### src/rtl/alu_pkg.sv
// Shared definitions for the ALU issue front-end: opcode encodings and the
// issue FSM state type.
package alu_pkg;

  localparam logic [2:0] OP_ADD = 3'b000;
  localparam logic [2:0] OP_SUB = 3'b001;
  localparam logic [2:0] OP_2   = 3'b010;
  localparam logic [2:0] OP_3   = 3'b011;
  localparam logic [2:0] OP_4   = 3'b100;
  localparam logic [2:0] OP_MAX = 3'b100;

  typedef enum logic [1:0] {
    IDLE,
    EXEC,
    DONE
  } state_t;

endpackage

### src/rtl/alu_issue_alu.sv
// Combinational ALU datapath: add, subtract, and, or, xor.
// Overflow reports signed two's-complement overflow for add/sub only.
module ALU
  import alu_pkg::*;
#(
  parameter int N = 32
) (
  input  logic [N-1:0] a,
  input  logic [N-1:0] b,
  input  logic [2:0]   op,
  output logic [N-1:0] c,
  output logic         ov
);

  // Select the operation result and derive signed overflow from the sign bits.
  always_comb begin
    c  = '0;
    ov = 1'b0;
    case (op)
      OP_ADD: begin
        c  = a + b;
        ov = (a[N-1] == b[N-1]) && (c[N-1] != a[N-1]);
      end
      OP_SUB: begin
        c  = a - b;
        ov = (a[N-1] != b[N-1]) && (c[N-1] != a[N-1]);
      end
      OP_2:    c = a & b;
      OP_3:    c = a | b;
      OP_4:    c = a ^ b;
      default: c = '0;
    endcase
  end

endmodule

### src/rtl/alu_issue.sv
// Sequential issue front-end for the ALU: one operation in flight, request
// and response valid/ready handshakes, completed-operation counter.
// Optional feature macro: ALU_ISSUE_STICKY_OV_EN adds a sticky overflow flag.
module alu_issue
  import alu_pkg::*;
#(
  parameter int N     = 32,
  parameter int TAG_W = 4,
  parameter int CNT_W = 16
) (
  input  logic             clk,
  input  logic             rst_n,
  input  logic             flush,
  input  logic             req_valid,
  output logic             req_ready,
  input  logic [N-1:0]     req_a,
  input  logic [N-1:0]     req_b,
  input  logic [2:0]       req_op,
  input  logic [TAG_W-1:0] req_tag,
  output logic             rsp_valid,
  input  logic             rsp_ready,
  output logic [N-1:0]     rsp_c,
  output logic             rsp_ov,
  output logic             rsp_err,
  output logic [TAG_W-1:0] rsp_tag,
  output logic [CNT_W-1:0] op_count,
  output logic             ov_sticky
);

  state_t           state;
  logic [N-1:0]     a_q;
  logic [N-1:0]     b_q;
  logic [2:0]       op_q;
  logic [TAG_W-1:0] tag_q;
  logic [N-1:0]     alu_c;
  logic             alu_ov;
  logic             rsp_fire;

  localparam logic [CNT_W-1:0] CNT_ONE = {{(CNT_W-1){1'b0}}, 1'b1};

  ALU #(.N(N)) u_alu (
    .a  (a_q),
    .b  (b_q),
    .op (op_q),
    .c  (alu_c),
    .ov (alu_ov)
  );

  // Ready depends only on state and flush; held low while reset is asserted.
  assign req_ready = rst_n && (state == IDLE) && !flush;
  assign rsp_valid = (state == DONE);
  assign rsp_fire  = (state == DONE) && rsp_ready && !flush;

  // Issue FSM: capture request, evaluate once, hold response until consumed.
  always_ff @(posedge clk or negedge rst_n) begin
    if (!rst_n) begin
      state    <= IDLE;
      a_q      <= '0;
      b_q      <= '0;
      op_q     <= OP_ADD;
      tag_q    <= '0;
      rsp_c    <= '0;
      rsp_ov   <= 1'b0;
      rsp_err  <= 1'b0;
      rsp_tag  <= '0;
      op_count <= '0;
    end else if (flush) begin
      state <= IDLE;
    end else begin
      case (state)
        IDLE: begin
          if (req_valid) begin
            a_q   <= req_a;
            b_q   <= req_b;
            op_q  <= req_op;
            tag_q <= req_tag;
            state <= EXEC;
          end
        end
        EXEC: begin
          if (op_q > OP_MAX) begin
            rsp_c   <= '0;
            rsp_ov  <= 1'b0;
            rsp_err <= 1'b1;
          end else begin
            rsp_c   <= alu_c;
            rsp_ov  <= alu_ov;
            rsp_err <= 1'b0;
          end
          rsp_tag <= tag_q;
          state   <= DONE;
        end
        DONE: begin
          if (rsp_ready) begin
            op_count <= op_count + CNT_ONE;
            state    <= IDLE;
          end
        end
        default: state <= IDLE;
      endcase
    end
  end

`ifdef ALU_ISSUE_STICKY_OV_EN
  // Sticky overflow: set by any consumed overflowing response, cleared by flush.
  always_ff @(posedge clk or negedge rst_n) begin
    if (!rst_n) begin
      ov_sticky <= 1'b0;
    end else if (flush) begin
      ov_sticky <= 1'b0;
    end else if (rsp_fire && rsp_ov) begin
      ov_sticky <= 1'b1;
    end
  end
`else
  assign ov_sticky = 1'b0;
`endif

endmodule
### config.mk
export PLATFORM = asap7
export DESIGN_NAME = alu_issue
export DESIGN_NICKNAME = d
export VERILOG_FILES = /design/src/rtl/alu_pkg.sv /design/src/rtl/alu_issue_alu.sv /design/src/rtl/alu_issue.sv
export SDC_FILE = /design/constraint.sdc
export NUM_CORES = 1
export LEC_CHECK = 0
export BUFFER_PORTS_ARGS = -buffer_cell BUFx2_ASAP7_75t_R
export CAP_MARGIN = 20
export CORE_ASPECT_RATIO = 1.4
export CORE_MARGIN = 3
export CORE_UTILIZATION = 45
export CORNER = TC
export CTS_CLUSTER_SIZE = 8
export DETAILED_ROUTE_END_ITERATION = 16
export PLACE_DENSITY = 0.76
export RECOVER_POWER = 50
export SLEW_MARGIN = 20
export SYNTH_ARGS = -nofsm -noshare
export SYNTH_HDL_FRONTEND = slang
export SYNTH_SLANG_ARGS = --single-unit
### constraint.sdc
# times in ps, capacitances in fF
create_clock -name clk -period 860 [get_ports clk]
set_input_delay 43 -clock clk [delete_from_list [all_inputs] [get_ports clk]]
set_output_delay 43 -clock clk [all_outputs]
set_load 5 [all_outputs]
# Yosys cells after proc, flatten, opt, wreduce, memory -nomap -nowiden
# Index checks and enable logic that the tools add are counted.
# classes
bitwise_logic	4
order_cmp	1
n_mux	9
n_reduce_logical	11
add_sub_neg	3
n_eq_ne	12
# ops
op	n
case mux 32 bit (5 select lines)	1
adder 32 bit	1
AND 32 bit	1
two-way mux 32 bit	1
bitwise OR 32 bit	1
subtractor 32 bit	1
XOR 32 bit	1
adder 16 x 1 -> 16 bit, second input constant	1
== test 3 x 2 -> 1 bit, second input constant	2
two-way mux 2 bit	3
case mux 2 bit (3 select lines)	1
AND reduction 3 bit	2
logical AND 1 bit	4
AND reduction 2 bit	2
== test 3 x 1 -> 1 bit, second input constant	1
== test 3 bit, second input constant	1
> comparator 3 bit, second input constant	1
logical NOT 3 bit	1
inequality test 1 bit	3
inequality test 3 x 2 -> 1 bit, second input constant	1
inequality test 3 bit, second input constant	1
== test 2 x 1 -> 1 bit, second input constant	1
== test 2 bit, second input constant	1
logical NOT 2 bit	1
5 further kinds	6
# word_totals
register_bits	127
output_inout_bits	57
elab_cells	50

# Logic depth before layout (Yosys ltp)
# Gate-level depths: netlist of the first run.
# depth
ltp_word	5
ltp_mapped	12
ltp_nobuf	11

# By module
# From an unflattened synthesis of the first run, not the netlist that was laid out.
# unflattened
hier_cells	1293
hier_area_um2	161.678
# modules_own_cells
mod	area_per_inst_um2	n_inst	seq_area_each_um2	cells_each
ALU	82.100	1	0.000	779
alu_issue	79.578	1	48.143	514

# Least setup slack after synthesis of the first run
# No wires, ideal clock.
# synth_path
path_kind	register to register
startpoint	reg a_q[1]
endpoint	reg rsp_c[28]
period_less_slack_ps	436.3
arrival_ps	408.5
required_ps	832.1
slack_ps	423.7
stages_incl_launch_ff	12
n_path_buf	0
cell_sequence	DFFASRHQNx1 -> INVx1 -> FAx1 -> MAJx2 -> MAJx2 -> OA211x2 -> OR4x1 -> AND3x1 -> OA21x2 -> XNOR2x2 -> OA211x2 -> AOI22x1
# synth_between
elab_chain_len	3
# synth_lines
element	line_no	source
start: declaration	alu_issue.sv:31	logic [N-1:0] a_q;
start signal: assignment	alu_issue.sv:73	a_q <= req_a;
subtractor 32 bit or adder 32 bit (tied branches)	alu_issue_alu.sv:25, alu_issue_alu.sv:21	
case mux 32 bit (5 select lines) *	alu_issue_alu.sv:19	case (op)
two-way mux 32 bit *	alu_issue.sv:81	if (op_q > OP_MAX) begin
end signal: assignment	alu_issue.sv:86	rsp_c <= alu_c;
end: declaration	alu_issue.sv:22	output logic [N-1:0] rsp_c,
# Every way passes the cells marked *; elsewhere a longest branch is shown, timed or not.
# A chain may end at the register's enable or synchronous reset.

# Worst setup path after layout of the first run
# layout_path
startpoint	reg b_q[1]
endpoint	reg rsp_c[28]
# layout_between
elab_chain_len	3
# layout_lines
element	line_no	source
start: declaration	alu_issue.sv:32	logic [N-1:0] b_q;
start signal: assignment	alu_issue.sv:74	b_q <= req_b;
subtractor 32 bit or adder 32 bit (tied branches)	alu_issue_alu.sv:25, alu_issue_alu.sv:21	
case mux 32 bit (5 select lines) *	alu_issue_alu.sv:19	
two-way mux 32 bit *	alu_issue.sv:81	
# Marked as above.

==> flow_summary.ini, run 1 <==
[setup_path]
worst_setup_path_start_kind = register
worstSetupEndpointType = register
path_class = register to register
critPathMaxFanout = 8
cp.arrival_ps = 538
required_ps = 912

[power_and_ir_drop]
net-switching-power_mw = 0.4811
swShare = 0.4236
p_seq_frac = 0.249
pwr-share-comb = 0.540
intPower_mw = 0.6546
clockPowerShare = 0.211
ir_worst_vdd_uv = 2284
p_per_area_mw_per_mm2 = 6024
p_leak_nw = 136.4

[clock_network]
clockBufferDepth = 2
clockRootBuffer = BUFx8
postCtsSetupRepairBufs = 0
post_cts_resized = 0
cts_buffers = 17
clkLatencyLatePin_ps = 84
htreeDepth = 4
cts_hold_buf = 136
cts_tree = done
path_clk_slew_ps = 13
cts_sinks = 127

[timing]
rsz0062_at_grt = false
relSlewSlack = 0.2095
min_period_ps = 485.5
fmax_mhz = 2060
finalMaxSlewViolations = 0
finalHoldViolations = 0
worstMarginPinSlew_ps = 253.0
setup_viol = 0
period_share = 0.5645
clock_skew_ps = 9.766
finalSetupTns_ps = 0

[floorplanning]
core_sq_um = 344.8
initial_utilization = 0.4570
die_w_microns = 21.82
pin_count = 133
rows = 81
dieArea_sq_um = 613.9
die_height_microns = 28.14

[placement]
place_hpwl_microns = 3186
gp_congestion = 0.5947
io_buffer_count = 131

[finish]
layout_commonest_cell = BUFx2
final_core_util = 0.5468
layout-drive-gt1-share = 0.4660
most-common-layout-cells = BUFx2, DFFASRHQNx1, TIEHIx1
area_delta_synth_final_pct = 19.64
final_nets = 1640
num_antenna_cells = 0

[detailed_routing]
m3_length_microns = 2288
drc = 0
avgViaCountPerCell = 7.476
finalWirelength_microns = 4255
via_count = 12986
first_pass_iters = 4
m4_length_microns = 453
drt-m2-wl_microns = 1268
postRouteAntennaNets = 0
wl_per_cell_microns = 2.450
drt-initial-drc-count = 362

[global_route]
grt_usage = 0.08092
grt_pass1_vias = 11816
grt_pass1_wl_microns = 6365
grt_overflow = 0
grt_max_degree = 73

[min_path]
worst_hold_path_type = input pin to register

[yosys]
syn_area_sq_um = 157.6
synth_seq_cells = 127
avgSynthCellArea_sq_um = 0.1282
yosysUniqueCellTypes = 45
seq_area_frac_synth = 0.3055
syn_inst = 1229
yosysWarningCount = 1

[flow_run]
max-cap-violations = 0

[outcome]
outcome = finished, final reports clean
## synthesized netlist by cell type (all sizes together)
cell / instances / area [sq um]
DFFASRHQN: 127 / 48.14
AO22: 15 / 1.968
INV: 124 / 5.424
AND2: 93 / 8.194
NAND2: 36 / 3.149
XNOR2: 51 / 8.238
OA221: 1 / 0.2333
NAND3: 3 / 0.4811
OAI22: 4 / 0.5832
TIELO: 1 / 0.04374
AOI221: 9 / 1.837
AOI211: 4 / 0.6998
AO221: 22 / 3.208
OR5: 4 / 0.4666
AO21: 123 / 10.76
OA22: 16 / 2.333
NOR2: 82 / 7.173
OR2: 72 / 6.299
MAJ: 61 / 8.004
AND4: 5 / 0.5249
AO32: 16 / 1.866
OA211: 46 / 5.365
OA222: 12 / 2.100
AND3: 24 / 2.100
BUF: 88 / 6.751
AO31: 2 / 0.4666
OAI21: 23 / 2.683
OR4: 20 / 2.041
OR3: 35 / 3.062
OA31: 3 / 0.6561
NOR3: 4 / 0.6415
OA21: 60 / 6.124
XOR2: 10 / 1.604
TIEHI: 1 / 0.04374
AO211: 1 / 0.2333
OA33: 1 / 0.1458
AOI22: 10 / 1.458
AOI21: 18 / 2.100
FA: 2 / 0.4082
## sequential cells by signal, indices dropped and copies added, names as in the netlist
| register | count |
|---|---|
| rsp_tag | 4 |
| state | 2 |
| tag_q | 4 |
| op_count | 16 |
| op_q | 3 |
| rsp_ov | 1 |
| rsp_c | 32 |
| b_q | 32 |
| rsp_err | 1 |
| a_q | 32 |
## cells by family (layout without fill, tap and decap cells)
group	count (synthesis)	after routing	share of synthesized area
compound gates	386	386	0.2844
xor+xnor	61	61	0.06244
fa+ha+maj	63	63	0.05338
buf+inv	212	432	0.07724
flops	127	127	0.3055
other cells	2	128	0.0005550
simple gates	378	378	0.2166
## through the flow
step / cells / total power [mW] / hold slack, ps / instance area [sq um] / worst slack, ps
5_1_grt: 1737 / 1.170 / 0.4093 / 188.6 / 369.1
2_1_floorplan: 1355 / 0.7883 / 21.84 / 163.1 / 423.7
3_5_place_dp: 1569 / 0.8816 / 57.59 / 171.6 / 389.1
4_1_cts: 1737 / 1.134 / 0.02631 / 188.6 / 380.7
6_report: 1737 / 1.136 / 3.527 / 188.6 / 374.5
3_3_place_gp: 1567 / 0.8765 / 57.45 / 171.3 / 355.3
## metal layers
layer  vias up  part of all wire  global-route usage
M1        4824                 -                   -
M2        7211              0.30              0.1445
M3         802              0.54              0.1836
M4         149              0.11             0.02887
M5           0             0.057             0.03362
M6           0                 0                   0
M7           -                 0                   0
## cell type report
cell class / instances / area [sq um]
clock buffers: 18 / 5.511
well taps: 162 / 4.724
fillers: 1844 / 156.3
inverters: 124 / 5.424
repair buffers: 276 / 20.43
multi-input cells: 888 / 97.20
tie cells: 128 / 5.599
clock inverters: 14 / 1.531
flip-flops and latches: 127 / 48.14
## critical path, cell delays in order (launching register included)
cell	delay, ps
DFFASRHQNx1	86
INVx1	41
FAx1	39
MAJx2	38
MAJx2	32
OA211x2	42
OR4x1	48
AND3x1	26
OA21x2	27
XNOR2x2	25
OA211x2	31
AOI22x1	16
## worst paths after layout
| check | slack, ps | from | cells after the start | end |
|---|---|---|---|---|
| min in group asynchronous | 23 | rst_n | 3 | rsp_tag[3] |
| min reg2reg | 57 | rsp_c[24] | 1 | rsp_c[24] |
| max in group asynchronous | 743 | rst_n | 3 | a_q[3] |
| max reg2reg | 375 | b_q[1] | 11 | rsp_c[28] |
| min | 4 | req_a[12] | 3 | a_q[12] |
| max | 375 | b_q[1] | 11 | rsp_c[28] |
## power groups by stage
stage | sequential (mW) | clock, mW | combinational, mW
6_report | 0.283 | 0.240 | 0.613
5_1_grt | 0.287 | 0.247 | 0.636
4_1_cts | 0.283 | 0.242 | 0.610
3_5_place_dp | 0.285 | 0 | 0.597
3_3_place_gp | 0.284 | 0 | 0.592
2_1_floorplan | 0.248 | 0 | 0.540
Note: power is estimated with default switching activity, not from simulation.
==> inputs of run 2 (changes only) <==
- clock period: 860 -> 467 ps (I/O delays scaled with it)
==> flow_summary.ini, run 2 (same netlist as run 1, synthesis figures left out) <==
[setup_path]
required_ps = 524
path_class = register to register
cp.arrival_ps = 503
critPathMaxFanout = 5
worst_setup_path_start_kind = register
r2r_setup_slack_ps = 21
worstReg2RegEnd = rsp_c[28]
cp_cell_sequence = INVx1 > FAx1 > MAJx2 > MAJx2 > OA211x2 > OR4x1 > AND3x1 > OA21x2 > XNOR2x2 > OA211x2 > AOI22x1
r2r_start = b_q[1]
worstSetupEndpointType = register
r2r_cells = 11
cp_slowest_cell = DFFASRHQNx1
critPathMaxStageDelay_ps = 64

[power_and_ir_drop]
p_per_area_mw_per_mm2 = 10810
swShare = 0.4197
net-switching-power_mw = 0.9034
p_leak_nw = 147.8
power_mw = 2.153
p_seq_frac = 0.224
intPower_mw = 1.249
pwr-share-comb = 0.575
ir_worst_vdd_uv = 4985
clockPowerShare = 0.201

[min_path]
whs_endpoint = b_q[3]
worst_hold_path_type = input pin to register
hold_start = req_b[3]
hold_depth = 4

[finish]
final_area_sq_um = 199.0
top_regs = a_q x32, b_q x32, rsp_c x32
area_delta_synth_final_pct = 26.29
final_nets = 1770
num_antenna_cells = 0
layout_commonest_cell = BUFx2
layout-drive-gt1-share = 0.5067
most-common-layout-cells = BUFx2, DFFASRHQNx1, TIEHIx1

[clock_network]
clockBufferDepth = 2
cts_tree = done
clkLatencyLatePin_ps = 85
clockRootBuffer = BUFx8
post_cts_resized = 0
htreeDepth = 4
postCtsSetupRepairBufs = 0
cts_sinks = 127
path_clk_slew_ps = 12
cts_buffers = 17

[global_route]
grt_max_degree = 55
grt_usage = 0.08447
grt_pass1_wl_microns = 6690
grt_pass1_vias = 12590
grt_overflow = 0

[floorplanning]
die_height_microns = 28.14
pin_count = 133
core_sq_um = 344.8
rows = 81
dieArea_sq_um = 613.9
initial_utilization = 0.4570
die_w_microns = 21.82

[detailed_routing]
postRouteAntennaNets = 0
first_pass_iters = 4
avgViaCountPerCell = 7.212
wl_per_cell_microns = 2.363
m3_length_microns = 2381
m4_length_microns = 459
drc = 0
via_count = 13465
drt-initial-drc-count = 386
drt-m2-wl_microns = 1311
finalWirelength_microns = 4411

[timing]
finalSetupTns_ps = 0
period_share = 0.9540
setup_viol = 0
finalHoldViolations = 0
rsz0062_at_grt = false
relSlewSlack = 0.2746
clock_skew_ps = 11.68
finalMaxSlewViolations = 0
min_period_ps = 445.5
worstMarginPinSlew_ps = 232.1
fmax_mhz = 2244

[placement]
gp_congestion = 0.6101
place_area_sq_um = 175.8
io_buffer_count = 131
place_hpwl_microns = 3342

[flow_run]
max-cap-violations = 0

[outcome]
outcome = finished, final reports clean
-- run 2: power groups by stage --
stage | Combinational [mW] | Clock (mW) | Sequential [mW]
after floorplan | 0.994 | 0 | 0.457
after global placement | 1.16 | 0 | 0.486
after detailed placement | 1.17 | 0 | 0.488
after CTS | 1.23 | 0.437 | 0.483
after global routing | 1.28 | 0.449 | 0.489
final | 1.24 | 0.433 | 0.483
-- run 2: per-stage QoR --
step,std cells,utilization,setup slack [ps],hold WS [ps]
2_1_floorplan,1355,-,30.66,2.187
3_3_place_gp,1615,0.5097,32.91,42.46
3_5_place_dp,1615,0.5097,29.42,42.45
4_1_cts,1867,0.5775,27.76,0.3442
5_1_grt,1867,0.5772,15.29,0.2719
6_report,1867,0.5772,21.46,2.179
-- run 2: worst max-delay path by stage --
stage / from / endpoint / slack, ps / cells past startpoint
2_1_floorplan: a_q[1] / rsp_c[28] / 31 / 11
3_3_place_gp: a_q[0] / rsp_c[28] / 33 / 11
3_5_place_dp: a_q[0] / rsp_c[28] / 29 / 11
4_1_cts: b_q[1] / rsp_c[28] / 28 / 11
5_1_grt: b_q[1] / rsp_c[28] / 15 / 11
6_report: b_q[1] / rsp_c[28] / 21 / 11
-- run 2: timing repair --
item,CTS,global route
endpoints found under the setup margin,0,0
endpoints found under the hold margin,102,0
hold buffers,220,0
-- run 2: worst max-delay path: cells and delay by family, from the launching register on --
kind,cells,cell delay [ps]
AOI/OAI and AO/OA,4,115
xor gates and xnor gates,1,25
and+or+nand+nor,2,74
DFF,1,64
buffers and inverters,1,31
adders and majority gates,3,109
-- run 2: layout make-up --
type | count | area (sq um)
fillers | 1763 | 145.8
multi-input cells | 888 | 97.20
flip-flops and latches | 127 | 48.14
repair buffers | 406 | 30.63
tie cells | 128 | 5.599
inverters | 124 | 5.424
clock buffers | 18 | 5.380
well taps | 162 | 4.724
clock inverters | 14 | 1.939
-- run 2: layer usage --
layer / vias to the layer above / GRT usage
M1: 5085 / -
M2: 7402 / 0.1515
M3: 824 / 0.1915
M4: 150 / 0.02968
M5: 4 / 0.03528
M6: 0 / 0
M7: - / 0
==> inputs of run 3 (changes only) <==
- REMOVE_ABC_BUFFERS: unset -> 1
==> flow_summary.ini, run 3 (same netlist as run 1, synthesis figures left out) <==
[detailed_routing]
drt-initial-drc-count = 320
wl_per_cell_microns = 2.315
avgViaCountPerCell = 7.161
via_count = 13377
m3_length_microns = 2317
finalWirelength_microns = 4324
drt-m2-wl_microns = 1310
drc = 0
first_pass_iters = 4
postRouteAntennaNets = 0
m4_length_microns = 448

[floorplanning]
initial_utilization = 0.4570
dieArea_sq_um = 613.9
core_sq_um = 344.8
pin_count = 133
rows = 81
die_w_microns = 21.82
die_height_microns = 28.14

[finish]
num_antenna_cells = 0
top_regs = a_q x32, b_q x32, rsp_c x32
layout_commonest_cell = BUFx2
area_delta_synth_final_pct = 26.27
final_nets = 1772
most-common-layout-cells = BUFx2, DFFASRHQNx1, TIEHIx1
layout-drive-gt1-share = 0.5070

[clock_network]
cts_hold_buf = 224
post_cts_resized = 0
cts_sinks = 127
cts_buffers = 17
htreeDepth = 4
path_clk_slew_ps = 12
clkLatencyLatePin_ps = 81
postCtsSetupRepairBufs = 0
clockRootBuffer = BUFx8
clockBufferDepth = 2
cts_tree = done

[placement]
io_buffer_count = 131
gp_congestion = 0.6044
post-place-ws_ps = 27.60
place_hpwl_microns = 3285

[global_route]
grt_pass1_wl_microns = 6563
grt_max_degree = 76
grt_usage = 0.08278
grt_pass1_vias = 12442
grt_overflow = 0

[timing]
relSlewSlack = 0.2641
finalSetupTns_ps = 0
worstMarginPinSlew_ps = 235.5
finalMaxSlewViolations = 0
setup_ws_ps = 25.58
clock_skew_ps = 7.462
min_period_ps = 441.4
period_share = 0.9452
setup_viol = 0
hold-worst-slack_ps = 14.30
finalHoldViolations = 0
fmax_mhz = 2265
rsz0062_at_grt = false

[setup_path]
path_class = register to register
cp.arrival_ps = 511
cp_slowest_cell = DFFASRHQNx1
worst_setup_path_start_kind = register
cp_cell_sequence = XNOR2x1 > OR4x1 > OA211x2 > OR4x1 > AO21x1 > AND2x2 > AO32x1 > OR5x1 > OA211x2
critPathMaxFanout = 9
r2r_setup_slack_ps = 26
critPathMaxStageDelay_ps = 88
required_ps = 537
worstSetupEndpointType = register

[min_path]
worst_hold_path_type = input pin to register

[flow_run]
max-cap-violations = 0

[power_and_ir_drop]
p_per_area_mw_per_mm2 = 10920
p_leak_nw = 148.7
ir_worst_vdd_uv = 3937

[outcome]
outcome = finished, final reports clean
-- run 3: cell types whose count changed in the layout (fill, tap and decap cells not counted), sizes merged --
cell     change
BUF          +9
INV          -5
CKINVDC      -3
-- run 3: final timing paths --
check,start,end,cells past startpoint
hold reg to reg,rsp_c[25],rsp_c[25],1
setup reg to reg,b_q[4],rsp_c[19],9
min in group asynchronous,rst_n,a_q[30],4
hold / removal,req_a[9],a_q[9],5
setup / recovery,b_q[4],rsp_c[19],9
max in group asynchronous,rst_n,a_q[1],4
-- run 3: critical path: cells and delay by family (launching register included) --
| family | cells | cell delay [ps] |
|---|---|---|
| xor+xnor | 1 | 48 |
| simple gates | 4 | 159 |
| flops | 1 | 88 |
| compound gates | 4 | 134 |
-- run 3: area by class of cell --
cell class	instances	area, sq um
tap	162	4.724
clock buffer	25	6.648
timing repair buffer	408	30.75
multi-input combinational	888	97.20
fill	1881	145.8
sequential	127	48.14
inverter	124	5.424
tie	128	5.599
clock inverter	6	0.5249
-- run 3: where the power goes --
group | leakage, nW | switching, mW | total [mW] | internal (mW)
logic | 115 | 0.643 | 1.23 | 0.590
registers | 22.3 | 0.0817 | 0.482 | 0.400
clock network | 10.9 | 0.155 | 0.458 | 0.303
total | 149 | 0.880 | 2.17 | 1.29
-- run 3: per-layer routing --
layer,GRT usage,share of wire,vias up
M3,0.1875,0.54,792
M4,0.03037,0.10,159
M1,-,-,5086
M6,0,0,0
M2,0.1482,0.30,7340
M7,0,0,-
M5,0.03369,0.057,0
-- run 3: per-stage QoR --
stage,total power [mW],std cells,instance area [sq um],util
2_1_floorplan,1.420,1267,156.4,-
3_3_place_gp,1.643,1613,175.6,0.5092
3_5_place_dp,1.652,1613,175.6,0.5092
4_1_cts,2.172,1868,199.1,0.5774
5_1_grt,2.243,1868,199.0,0.5771
6_report,2.173,1868,199.0,0.5771
